==> config.mk <==
export PLATFORM = asap7
export DESIGN_NAME = writeback_unit
export DESIGN_NICKNAME = d
export VERILOG_FILES = /design/src/rtl/wb_pkg.sv /design/src/rtl/wb_fifo.sv /design/src/rtl/writeback_unit.sv
export SDC_FILE = /design/constraint.sdc
export NUM_CORES = 1
export LEC_CHECK = 0
export BUFFER_PORTS_ARGS = -buffer_cell BUFx2_ASAP7_75t_R
export CAP_MARGIN = 20
export CORE_MARGIN = 1
export CORE_UTILIZATION = 64
export CORNER = BC
export DETAILED_ROUTE_END_ITERATION = 8
export PLACE_DENSITY_LB_ADDON = 0.25
export SYNTH_ARGS = -nofsm -noshare
export SYNTH_HDL_FRONTEND = slang
export SYNTH_SLANG_ARGS = --single-unit
export TNS_END_PERCENT = 1
==> constraint.sdc <==
# times in ps, capacitances in fF
create_clock -name clk -period 530 [get_ports clk]
set_input_delay 106 -clock clk [delete_from_list [all_inputs] [get_ports clk]]
set_output_delay 106 -clock clk [all_outputs]
set_load 0.5 [all_outputs]
==> src/rtl/wb_pkg.sv <==
// Shared widths, result-pair entry type and forwarding-packet helper
// for the dual-lane writeback stage.
package wb_pkg;

  localparam int DATA_W = 16;
  localparam int REG_AW = 3;
  localparam int PKT_W  = 20;
  localparam logic [PKT_W-1:0] PKT_IDLE = 20'h80000;

  typedef struct packed {
    logic              valid1;
    logic [REG_AW-1:0] rd1;
    logic [DATA_W-1:0] val1;
    logic              valid2;
    logic [REG_AW-1:0] rd2;
    logic [DATA_W-1:0] val2;
  } wb_pair_t;

  // Bit 19 is an active-high invalid flag, so a dead lane maps to PKT_IDLE.
  function automatic logic [PKT_W-1:0] pack_pkt(input logic              valid,
                                                input logic [DATA_W-1:0] value,
                                                input logic [REG_AW-1:0] rd);
    return valid ? {1'b0, value, rd} : PKT_IDLE;
  endfunction

endpackage

==> src/rtl/wb_fifo.sv <==
// Synchronous FIFO of result pairs with registered full/empty flags
// derived from an internal occupancy count.
import wb_pkg::*;

module wb_fifo #(
  parameter int DEPTH = 4
) (
  input  logic     clk,
  input  logic     reset,
  input  logic     push,
  input  wb_pair_t wdata,
  input  logic     pop,
  output wb_pair_t rdata,
  output logic     full,
  output logic     empty
);

  localparam int AW = $clog2(DEPTH);

  wb_pair_t      mem [DEPTH];
  logic [AW-1:0] wr_ptr;
  logic [AW-1:0] rd_ptr;
  logic [AW:0]   count;
  logic [AW:0]   count_next;
  logic          do_push;
  logic          do_pop;

  assign do_push = push && !full;
  assign do_pop  = pop && !empty;
  assign rdata   = mem[rd_ptr];

  always_comb begin
    count_next = count;
    case ({do_push, do_pop})
      2'b10:   count_next = count + 1'b1;
      2'b01:   count_next = count - 1'b1;
      default: count_next = count;
    endcase
  end

  // Pointers wrap naturally because DEPTH is a power of two.
  always_ff @(posedge clk or posedge reset) begin
    if (reset) begin
      wr_ptr <= '0;
      rd_ptr <= '0;
      count  <= '0;
      full   <= 1'b0;
      empty  <= 1'b1;
    end else begin
      if (do_push) wr_ptr <= wr_ptr + 1'b1;
      if (do_pop)  rd_ptr <= rd_ptr + 1'b1;
      count <= count_next;
      full  <= (count_next == (AW+1)'(DEPTH));
      empty <= (count_next == '0);
    end
  end

  always_ff @(posedge clk) begin
    if (do_push) mem[wr_ptr] <= wdata;
  end

endmodule

==> src/rtl/writeback_unit.sv <==
// Dual-lane writeback: buffers result pairs, drains one pair per cycle into
// the register file and forwards both results to decode.
import wb_pkg::*;

module writeback_unit #(
  parameter int DATA_W     = wb_pkg::DATA_W,
  parameter int REG_AW     = wb_pkg::REG_AW,
  parameter int FIFO_DEPTH = 4
) (
  input  logic              clk,
  input  logic              reset,
  input  logic              in_valid1,
  input  logic [REG_AW-1:0] in_rd1,
  input  logic [DATA_W-1:0] in_val1,
  input  logic              in_valid2,
  input  logic [REG_AW-1:0] in_rd2,
  input  logic [DATA_W-1:0] in_val2,
  output logic              in_ready,
  input  logic              wb_hold,
  output logic              rf_we1,
  output logic [REG_AW-1:0] rf_waddr1,
  output logic [DATA_W-1:0] rf_wdata1,
  output logic              rf_we2,
  output logic [REG_AW-1:0] rf_waddr2,
  output logic [DATA_W-1:0] rf_wdata2,
  output logic [19:0]       rdvalmem1,
  output logic [19:0]       rdvalmem2,
  output logic              stall_out,
  output logic [15:0]       retired_count
);

  // Handshake: a pair transfers on any edge where in_ready is high and at
  // least one lane valid is high; in_ready depends only on registered state.

  wb_pair_t enq_pair;
  wb_pair_t head;
  logic     fifo_full;
  logic     fifo_empty;
  logic     push;
  logic     pop;
  logic     we1_next;

  assign enq_pair  = '{valid1: in_valid1, rd1: in_rd1, val1: in_val1,
                       valid2: in_valid2, rd2: in_rd2, val2: in_val2};
  assign in_ready  = !fifo_full;
  assign stall_out = fifo_full;
  assign push      = in_ready && (in_valid1 || in_valid2);
  assign pop       = !fifo_empty && !wb_hold;

  wb_fifo #(
    .DEPTH (FIFO_DEPTH)
  ) u_fifo (
    .clk   (clk),
    .reset (reset),
    .push  (push),
    .wdata (enq_pair),
    .pop   (pop),
    .rdata (head),
    .full  (fifo_full),
    .empty (fifo_empty)
  );

  // Younger lane wins a same-register conflict on both write and forward paths.
  assign we1_next = head.valid1 && !(head.valid2 && (head.rd1 == head.rd2));

  always_ff @(posedge clk or posedge reset) begin
    if (reset) begin
      rf_we1        <= 1'b0;
      rf_waddr1     <= '0;
      rf_wdata1     <= '0;
      rf_we2        <= 1'b0;
      rf_waddr2     <= '0;
      rf_wdata2     <= '0;
      rdvalmem1     <= PKT_IDLE;
      rdvalmem2     <= PKT_IDLE;
      retired_count <= '0;
    end else if (pop) begin
      rf_we1        <= we1_next;
      rf_waddr1     <= head.rd1;
      rf_wdata1     <= head.val1;
      rf_we2        <= head.valid2;
      rf_waddr2     <= head.rd2;
      rf_wdata2     <= head.val2;
      rdvalmem1     <= pack_pkt(head.valid2, head.val2, head.rd2);
      rdvalmem2     <= pack_pkt(we1_next, head.val1, head.rd1);
      retired_count <= retired_count + 16'(head.valid1) + 16'(head.valid2);
    end else begin
      rf_we1    <= 1'b0;
      rf_we2    <= 1'b0;
      rdvalmem1 <= PKT_IDLE;
      rdvalmem2 <= PKT_IDLE;
    end
  end

endmodule

## After elaboration in Yosys (flattened, before gate mapping)

Memory sizes are Yosys's and may differ from the RTL's.
Cells that the tools add are included.

- Bits in registers: 105
- Memory bits (writable): 160
- Output and inout bits: 98
- Logic and storage cells: 46
- Memories: 1

- $add $sub $neg: 6
- Equality and inequality tests: 4
- Mux-type cells: 9
- Reductions and logical operators: 12

Memories:

| name | depth | width | read ports | clocked after Yosys merged registers in | write ports | RTL line | source |
|---|---|---|---|---|---|---|---|
| u_fifo.mem | 4 | 40 | 1 | 0 | 1 | wb_fifo.sv:20 | `wb_pair_t mem [DEPTH];` |

Operators with widths:

| cell | count |
|---|---|
| $mux 20 | 4 |
| $add 16x1->16 | 2 |
| $logic_and 1x1->1 | 6 |
| $pmux 3 s2 | 1 |
| $add 2x1->2 const B | 2 |
| $logic_not 1->1 | 4 |
| $mux 1 | 4 |
| $add 3x1->3 const B | 1 |
| $eq 3x3->1 | 1 |
| $eq 3x3->1 const B | 1 |
| $logic_not 3->1 | 1 |
| $sub 3x1->3 const B | 1 |
| $eq 2x1->1 const B | 1 |
| $eq 2x2->1 const B | 1 |
| $logic_or 1x1->1 | 1 |

## Longest topological paths before layout

Gate-level depths: netlist (run 1).
An unclocked memory read counts as a cell.

- Word-level depth: 7
- Gate-level depth with buffers: 12

## Hierarchy

A second synthesis (run 1) with hierarchy kept.

- Cells, all modules: 1251
- Area, all modules: 169.390 sq um

By module, submodules not included:

| module | instances | cells an instance | area each (sq um) | sequential area each (sq um) |
|---|---|---|---|---|
| wb_fifo | 1 | 875 | 111.172 | 50.068 |
| writeback_unit | 1 | 376 | 58.218 | 36.392 |

## Worst setup path before layout (run 1)

OpenSTA, ideal clock, no wires.

- Path kind: reg-to-reg
- Start point: register u_fifo.rd_ptr[0]
- End point: register retired_count[15]
- Setup time: 15.2 ps
- Arrival time: 328.4 ps
- Data required time: 514.8 ps
- Slack: 186.4 ps
- Stages on the path, launching flop included: 13
- Period minus slack after synthesis: 343.6 ps
- Path through: DFFASRHQNx1 BUFx2 OR2x2 OAI21x1 AO21x1 BUFx2 BUFx2 FAx1 OR2x2 OR5x1 OR5x1 OR3x1 XNOR2x1

- Cells in the longest elaborated chain, start to end: 3

RTL lines:

| item | RTL line | source |
|---|---|---|
| from (decl) | wb_fifo.sv:22 | `logic [AW-1:0] rd_ptr;` |
| from (signal assigned) | wb_fifo.sv:51 | `if (do_pop) rd_ptr <= rd_ptr + 1'b1;` |
| $mem_v2 4x40 * | -- |  |
| $add 16x1->16 | writeback_unit.sv:86 | `retired_count <= retired_count + 16'(head.valid1) + 16'(head.valid2);` |
| $add 16x1->16 * | writeback_unit.sv:86 |  |
| to (signal assigned) | writeback_unit.sv:86 |  |
| to (decl) | writeback_unit.sv:29 | `output logic [15:0] retired_count` |

Mark *: on every way between the ends. The rest lies on a longest branch, timed or not.
A chain may end at the register's enable or synchronous reset.

## Worst setup path after layout (run 1)

Same ends and word-level chain as after synthesis.

==> impl_metrics.json, run 1 <==
{
  "status": "complete, no violations",
  "hold_violations": 0,
  "end_kind": "flop",
  "setup_violations": 0,
  "insertion_delay_ps": 75,
  "final_area_sq_um": 190,
  "fmax_ghz": 2.40,
  "fp.dieW_um": 18.3,
  "via_per_inst": 7.06,
  "pin_count": 141,
  "drt_pre_antenna_iters": 4,
  "cts_resized": 0,
  "layout-drive-gt1-share": 0.272,
  "start_kind": "flop",
  "dpl-instance-area_sq_um": 183,
  "grt_max_degree": 66,
  "synth_comb_area_leader": "compound AO/OA/AOI/OAI gates",
  "synth_area_leaders": "DFFHQNx1, DFFASRHQNx1, AO21x1",
  "n_antenna_cell": 0,
  "hp-class": "reg -> reg",
  "synth-seq-cells": 265,
  "portBuffers": 140,
  "synthAdderAreaFrac": 0.00120,
  "finalMaxSlewViolations": 0,
  "maxCapViolations": 0,
  "start_util": 0.644,
  "final_net_count": 1469,
  "rsz0062_at_grt": "false",
  "drt_iter0_drc": 273,
  "synth_compound_area_frac": 0.225,
  "cts_hold_buf": 0,
  "path_delay_family": "simple AND/OR/NAND/NOR gates",
  "post-route-period-util": 0.786,
  "syn_to_final_growth_pct": 12.1,
  "routed-via-count": 11047,
  "htree_levels": 1,
  "grt_pass1_vias": 9852,
  "arrival_ps": 475,
  "worst-path-buf-inv": 1,
  "clk_path_buf_depth": 3,
  "path_cells": "BUFx3 -> NAND2x1 -> OA211x2 -> AO21x1 -> FAx1 -> OR2x2 -> OR5x1 -> OR5x1 -> OR3x1 -> XNOR2x1",
  "grt_usage": 0.109,
  "ys_warn_count": 1,
  "grt_pass1_wl_um": 4940,
  "whs_ps": 42.4,
  "die_area_sq_um": 334,
  "clk_pin_slew_ps": 12,
  "slew_headroom": 0.435,
  "period_needed_ps": 417,
  "cp_slowest_cell": "DFFASRHQNx1",
  "antenna_left": 0,
  "postCtsSetupBuffers": 0,
  "gp_congestion": 0.550,
  "p_leak_nw": 99.7,
  "skew_ps": 7.21,
  "vdd_drop_max_mv": 9.36,
  "die_y_um": 18.3,
  "cts_made_buffers": 29,
  "cts_tree": "done",
  "wl_um": 3110,
  "avgSynthCellArea_sq_um": 0.139,
  "synthesis.area_sq_um": 170,
  "drc": 0,
  "rows": 60,
  "worst-endpoint-required_ps": 588,
  "synthDistinctLibCells": 29,
  "synth_top_area_share": 0.275,
  "place_hpwl_um": 2090,
  "cts.sinks": 265,
  "clockRootBuffer": "BUFx4",
  "fillers": 1362,
  "overflow": 0,
  "pwr_density_cell_mw_per_mm2": 21600,
  "cpPeakStageDelay_ps": 64,
  "path_class": "reg -> reg",
  "routedWlPerCell_um": 1.98,
  "yosys.area_share.simple": 0.168,
  "worst_pin_slew_ps": 181,
  "cp_max_fo": 48,
  "cpMostUsedCell": "OR5x1",
  "synth_xor_area_frac": 0.0199,
  "coreArea_sq_um": 263,
  "synthCells": 1222,
  "yosysTopAreaCell": "DFFHQNx1",
  "ys_seq_area_frac": 0.510,
  "fin_setup_tns_ps": 0
}
stage by stage:
step / util / worst slack [ps] / cells / power [mW]
detailed placement: 0.694 / 107 / 1514 / 3.52
CTS: 0.722 / 106 / 1565 / 4.10
global placement: 0.694 / 114 / 1514 / 3.49
floorplan: - / 147 / 1326 / 3.26
global route: 0.722 / 95.3 / 1565 / 4.24
finish: 0.722 / 113 / 1565 / 4.11
power breakdown:
group	switching (mW)	internal, mW
registers	0.251	1.36
clock network	0.259	0.331
logic	0.947	0.955
worst min-delay path, cell delays in order, from the launching register on:
cell and delay (ps):
DFFASRHQNx1 38, INVx1 9, XNOR2x1 7
cell usage in the layout, fill, tap and decap left out, types with 2 or more instances in the layout:
cell type / instances
NOR2x1: 164
AND2x2: 23
BUFx3: 8
DFFASRHQNx1: 105
OR3x1: 9
OAI21x1: 39
BUFx12: 2
INVx1: 145
DFFHQNx1: 160
TIEHIx1: 105
BUFx2: 152
OA21x2: 52
INVx2: 2
INVx3: 2
OR4x1: 3
BUFx8: 30
AND3x2: 2
BUFx6f: 4
BUFx4: 3
AO21x1: 230
AO211x2: 8
OA211x2: 44
NAND2x1: 42
OR2x2: 39
AOI211x1: 6
OR5x1: 3
AND3x1: 36
XNOR2x2: 19
metal layers:
| metal | vias up | wire, um | GRT usage |
|---|---|---|---|
| M4 | 112 | 423 | 0.0331 |
| M7 | - | 0 | 0 |
| M5 | 0 | 80 | 0.0210 |
| M2 | 5979 | 1170 | 0.281 |
| M3 | 701 | 1440 | 0.206 |
| M1 | 4255 | - | - |
| M6 | 0 | 0 | 0 |
cell families (layout without fill, tap and decap cells):
kind of cell	Yosys count	in the layout
flops	265	265
fa+ha+maj	1	1
compound gates	380	380
simple gates	323	323
buf+inv	231	350
other cells	1	105
xor+xnor	21	21
layout make-up:
cell class                      instances  area (sq um)  area share
Clock buffer                           48          7.01      0.0369
Clock inverter                          3         0.467     0.00245
Inverter                              147          6.49      0.0341
Multi-Input combinational cell        725          70.2       0.369
Sequential cell                       265          86.5       0.455
Tap cell                              120          3.50      0.0184
Tie cell                              105          4.59      0.0241
Timing Repair Buffer                  152          11.5      0.0604
flip-flops by register name, indices dropped and copies added (netlist names), 3 cells and up:
name / flops
rf_waddr1: 3
rf_waddr2: 3
retired_count: 16
rdvalmem2: 20
rf_wdata2: 16
u_fifo.count: 3
rdvalmem1: 20
u_fifo.mem: 160
rf_wdata1: 16
cells in the mapped netlist:
cell type and number:
AO21x1 230, NOR2x1 164, DFFHQNx1 160, INVx1 146, DFFASRHQNx1 105, BUFx2 75, OA21x2 52, OA211x2 44
NAND2x1 42, OAI21x1 39, OR2x2 39, AND3x1 38, AND2x2 23, XNOR2x2 19, OR3x1 9, AO211x2 8
AOI211x1 6, BUFx3 5, BUFx6f 4, OR4x1 3, OR5x1 3, AND4x1 1, AND5x1 1, AOI22x1 1
FAx1 1, INVx3 1, TIEHIx1 1, XNOR2x1 1, XOR2x2 1
path summary, 6_finish.rpt:
path	start	to	slack (ps)	depth (start not counted)
worst max-delay path	u_fifo.rd_ptr[0]	retired_count[15]	113	10
worst min-delay path	retired_count[15]	retired_count[15]	42	2
worst max register to register	u_fifo.rd_ptr[0]	retired_count[15]	113	10
worst min register to register	retired_count[15]	retired_count[15]	42	2
max in group asynchronous	reset	rf_wdata2[5]	361	3
min in group asynchronous	reset	rdvalmem2[13]	63	2
No activity file was read; power rests on OpenSTA's default activity.
==> run 2: changes to the inputs <==
Settings changed: CORE_UTILIZATION 64 to 53.
Clock period 530 ps to 370 ps, I/O delays scaled along.
==> impl_metrics.json, run 2 (synthesis gave the netlist of run 1 again) <==
{
  "r2r_cells": 6,
  "path_delay_family": "simple AND/OR/NAND/NOR gates",
  "pin_count": 141,
  "postLayoutCoreUtil": 0.614,
  "drt_iter0_drc": 270,
  "slew_headroom": 0.316,
  "final_common_cell": "AO21x1",
  "start_util": 0.542,
  "cpMostUsedCell": "OA211x2",
  "m3_length_um": 1380,
  "place_ws_ps": 52.1,
  "p_leak_nw": 101,
  "finalMaxSlewViolations": 0,
  "cts_made_buffers": 29,
  "startpoint": "u_fifo.rd_ptr[0]",
  "rsz0062_at_grt": "false",
  "largest_reg_flops": 160,
  "setup_violations": 0,
  "worst_pin_slew_ps": 219,
  "r2r-start": "u_fifo.rd_ptr[0]",
  "cts_resized": 0,
  "via_per_inst": 6.87,
  "place_hpwl_um": 2160,
  "portBuffers": 140,
  "cp_max_fo": 113,
  "p_clk_frac": 0.147,
  "vdd_drop_max_mv": 9.50,
  "grt_pass1_vias": 9759,
  "hp-start": "in_val2[13]",
  "routedWlPerCell_um": 1.99,
  "coreArea_sq_um": 313,
  "postCtsSetupBuffers": 0,
  "wl_m2_um": 1320,
  "largestRegisters": "u_fifo.mem x160, rdvalmem1 x20, rdvalmem2 x20",
  "swShare": 0.351,
  "setup_slack_ps": 21.7,
  "clk_pin_slew_ps": 13,
  "seq_power_share": 0.389,
  "fmax_ghz": 2.87,
  "post-route-period-util": 0.941,
  "wl_um": 3160,
  "fillers": 1646,
  "report.power.total_mw": 5.93,
  "cts.sinks": 265,
  "period_needed_ps": 348,
  "cpPeakStageDelay_ps": 66,
  "status": "complete, no violations",
  "pwr_density_cell_mw_per_mm2": 30900,
  "worst-path-buf-inv": 1,
  "routed-via-count": 10897,
  "end_kind": "flop",
  "insertion_delay_ps": 74,
  "rrSetupSlack_ps": 22,
  "die_area_sq_um": 396,
  "path_class": "reg -> reg",
  "netSwitchingPower_mw": 2.08,
  "syn_to_final_growth_pct": 13.2,
  "wl_m4_um": 374,
  "reg2reg_to": "rdvalmem2[0]",
  "worst-path-stages": 6,
  "final_net_count": 1480,
  "clockRootBuffer": "BUFx4",
  "layout-drive-gt1-share": 0.278,
  "cts_hold_buf": 0,
  "hold_violations": 0,
  "p_int_mw": 3.85,
  "htree_levels": 1,
  "endpoint": "rdvalmem2[0]",
  "n_antenna_cell": 0,
  "arrival_ps": 415,
  "maxCapViolations": 0,
  "skew_ps": 6.13,
  "hp-class": "in -> reg",
  "overflow": 0,
  "rows": 65,
  "final_cell_mix": "AO21x1, NOR2x1, DFFHQNx1",
  "cts_tree": "done",
  "fin_setup_tns_ps": 0,
  "grt_max_degree": 114,
  "gp_congestion": 0.567,
  "path_cells": "BUFx6f -> AND2x2 -> AO211x2 -> OA211x2 -> OR4x1 -> OA211x2",
  "fp.dieW_um": 19.9,
  "drt_pre_antenna_iters": 3,
  "clk_path_buf_depth": 3,
  "combPwrFrac": 0.464,
  "start_kind": "flop",
  "worst-endpoint-required_ps": 436,
  "antenna_left": 0,
  "grt_pass1_wl_um": 4960,
  "grt_usage": 0.0966,
  "regMostFlops": "u_fifo.mem",
  "die_y_um": 19.9,
  "cp_slowest_cell": "OR4x1",
  "drc": 0
}
-- run 2: stage by stage --
| stage | area (sq um) | hold slack, ps | cells |
|---|---|---|---|
| after CTS | 192 | 14.6 | 1587 |
| final | 192 | 17.0 | 1587 |
| after floorplan | 174 | 40.9 | 1326 |
| after global routing | 192 | 12.3 | 1587 |
| after global placement | 184 | 41.8 | 1535 |
| after detailed placement | 184 | 42.2 | 1535 |
-- run 2: worst register-to-register path, stage by stage (launching register included) --
cell and delay [ps]:
DFFASRHQNx1 64, BUFx6f 37, AND2x2 85, AO211x2 19, OA211x2 28, OR4x1 66, OA211x2 42
-- run 2: how the worst min path moves through the flow --
stage	endpoint	slack [ps]	cells past startpoint
6_report	u_fifo.mem[3][13]	17	2
5_1_grt	u_fifo.mem[1][27]	12	2
4_1_cts	u_fifo.mem[3][32]	15	2
3_5_place_dp	retired_count[15]	42	2
3_3_place_gp	retired_count[15]	42	2
2_1_floorplan	retired_count[15]	41	2
-- run 2: power groups by stage --
stage                     Sequential (mW)  Clock [mW]  Combinational, mW
final                                2.31       0.871               2.75
after global routing                 2.33       0.910               2.88
after CTS                            2.31       0.877               2.75
after detailed placement             2.34           0               2.73
after global placement               2.33           0               2.71
after floorplan                      2.30           0               2.37
-- run 2: layout make-up --
cell class,count,area (sq um),share of cell area
inverters,147,6.49,0.0338
clock inverters,2,0.102,0.000532
tie cells,105,4.59,0.0239
flip-flops and latches,265,86.5,0.450
well taps,130,3.79,0.0197
repair buffers,163,12.9,0.0670
multi-input cells,725,70.2,0.366
clock buffers,50,7.46,0.0389
-- run 2: per-layer routing --
metal | vias to the layer above | track usage | share of wire
M1 | 4279 | - | -
M2 | 5885 | 0.258 | 0.42
M3 | 632 | 0.176 | 0.43
M4 | 101 | 0.0218 | 0.12
M5 | 0 | 0.0210 | 0.030
M6 | 0 | 0 | 0
M7 | - | 0 | 0
==> run 3: changes to the inputs <==
==> constraint.sdc (replaced) <==
# times in ps, capacitances in fF
create_clock -name clk -period 370 [get_ports clk]
set_input_delay 55.5 -clock clk [delete_from_list [all_inputs] [get_ports clk]]
set_output_delay 55.5 -clock clk [all_outputs]
set_load 0.5 [all_outputs]
==> impl_metrics.json, run 3 (synthesis gave the netlist of run 1 again) <==
{
  "fin_cells": 1626,
  "insertion_delay_ps": 76,
  "period_needed_ps": 377,
  "status": "complete, but fails checks",
  "rsz0062_at_grt": "false",
  "fin_setup_tns_ps": -36.4,
  "largest_reg_flops": 160,
  "portBuffers": 140,
  "final_common_cell": "AO21x1",
  "drt_iter0_drc": 209,
  "clk_pin_slew_ps": 13,
  "start_kind": "flop",
  "cts_tree": "done",
  "grt_pass1_wl_um": 5030,
  "cts_made_buffers": 29,
  "start_util": 0.542,
  "r2r_cells": 6,
  "pwr_density_cell_mw_per_mm2": 30500,
  "arrival_ps": 446,
  "fillers": 1660,
  "routed-via-count": 10971,
  "die_area_sq_um": 396,
  "routedWlPerCell_um": 1.93,
  "htree_levels": 1,
  "grt_max_degree": 114,
  "final_area_sq_um": 194,
  "setup_slack_ps": -7.37,
  "skew_ps": 5.95,
  "post-route-period-util": 1.02,
  "drt_pre_antenna_iters": 4,
  "regMostFlops": "u_fifo.mem",
  "reg2reg_to": "rdvalmem2[0]",
  "pin_count": 141,
  "slew_headroom": -0.0903,
  "via_per_inst": 6.75,
  "maxCapViolations": 0,
  "place_inst": 1534,
  "cp_max_fo": 113,
  "rrSetupSlack_ps": -7,
  "startpoint": "u_fifo.rd_ptr[0]",
  "dpl-instance-area_sq_um": 184,
  "endpoint": "rdvalmem2[0]",
  "finalMaxSlewViolations": 33,
  "drc": 0,
  "syn_to_final_growth_pct": 14.6,
  "final_net_count": 1519,
  "place_hpwl_um": 2180,
  "antenna_left": 0,
  "m3_length_um": 1380,
  "ff_latch_area_sq_um": 86.5,
  "hold_violations": 0,
  "wl_m2_um": 1300,
  "coreArea_sq_um": 313,
  "clk_path_buf_depth": 3,
  "p_leak_nw": 102,
  "overflow": 0,
  "grt_usage": 0.0971,
  "hp-class": "in -> reg",
  "violations": "slew limit, setup timing",
  "end_kind": "flop",
  "vdd_drop_max_mv": 7.98,
  "multi_input_area_sq_um": 70.2,
  "grt_pass1_vias": 10014,
  "cts.sinks": 265,
  "clockRootBuffer": "BUFx4",
  "final_cell_mix": "AO21x1, BUFx2, NOR2x1",
  "r2r-start": "u_fifo.rd_ptr[0]",
  "fp.dieW_um": 19.9,
  "worst_pin_slew_ps": 349,
  "setup_violations": 17,
  "largestRegisters": "u_fifo.mem x160, rdvalmem1 x20, rdvalmem2 x20",
  "wl_m4_um": 371,
  "path_class": "reg -> reg",
  "wl_um": 3150,
  "n_antenna_cell": 0,
  "fmax_ghz": 2.65,
  "layout-drive-gt1-share": 0.298,
  "worst-endpoint-required_ps": 438,
  "gp_congestion": 0.554,
  "rows": 65,
  "die_y_um": 19.9
}
run 3: what timing repair did:
action / in CTS / in global routing
gates resized for setup: 0 / 1
hold buffers: 39 / 1
setup buffers: 0 / 0
endpoints found under the setup margin: 0 / 4
hold endpoints to repair: 155 / 2
run 3: layer usage:
layer | track usage | vias up | part of all wire
M6 | 0 | 0 | 0
M5 | 0.0200 | 0 | 0.030
M1 | - | 4356 | -
M2 | 0.253 | 5908 | 0.41
M4 | 0.0252 | 100 | 0.12
M7 | 0 | - | 0
M3 | 0.180 | 607 | 0.44
run 3: worst max-delay path, cell delays in order (launching register included):
cell and delay [ps]:
DFFASRHQNx1 63, BUFx6f 31, AND2x2 53, AO211x2 20, OA211x2 27, OR4x2 52, OA211x2 32
run 3: metrics by stage:
step                utilization  hold slack (ps)  total power [mW]  setup slack [ps]
floorplan                     -             40.9              4.67              26.4
global placement          0.588             42.0              5.03              51.6
detailed placement        0.588             42.6              5.06              48.0
CTS                       0.621             1.21              5.92              44.5
global route              0.621             4.02              6.14              11.2
finish                    0.621             7.71              5.94             -7.37
run 3: worst min path at each step:
| stage | start | to | slack (ps) | cells past startpoint |
|---|---|---|---|---|
| global route | in_val1[14] | u_fifo.mem[1][34] | 4 | 3 |
| CTS | in_valid2 | u_fifo.mem[1][19] | 1 | 2 |
| floorplan | retired_count[15] | retired_count[15] | 41 | 2 |
| global placement | retired_count[15] | retired_count[15] | 42 | 2 |
| detailed placement | retired_count[15] | retired_count[15] | 43 | 2 |
| finish | in_val2[11] | u_fifo.mem[2][11] | 8 | 3 |
run 3: final cells by class:
| cell class | count | share of cell area |
|---|---|---|
| Sequential cell | 265 | 0.445 |
| Timing Repair Buffer | 202 | 0.0789 |
| Multi-Input combinational cell | 725 | 0.361 |
| Tie cell | 105 | 0.0236 |
| Clock buffer | 50 | 0.0376 |
| Inverter | 147 | 0.0334 |
| Clock inverter | 2 | 0.000675 |
| Tap cell | 130 | 0.0195 |
run 3: where the power goes:
group / switching, mW / internal, mW / leakage [nW]
Sequential: 0.350 / 1.95 / 36.7
Clock: 0.370 / 0.492 / 6.21
Combinational: 1.36 / 1.41 / 59.5
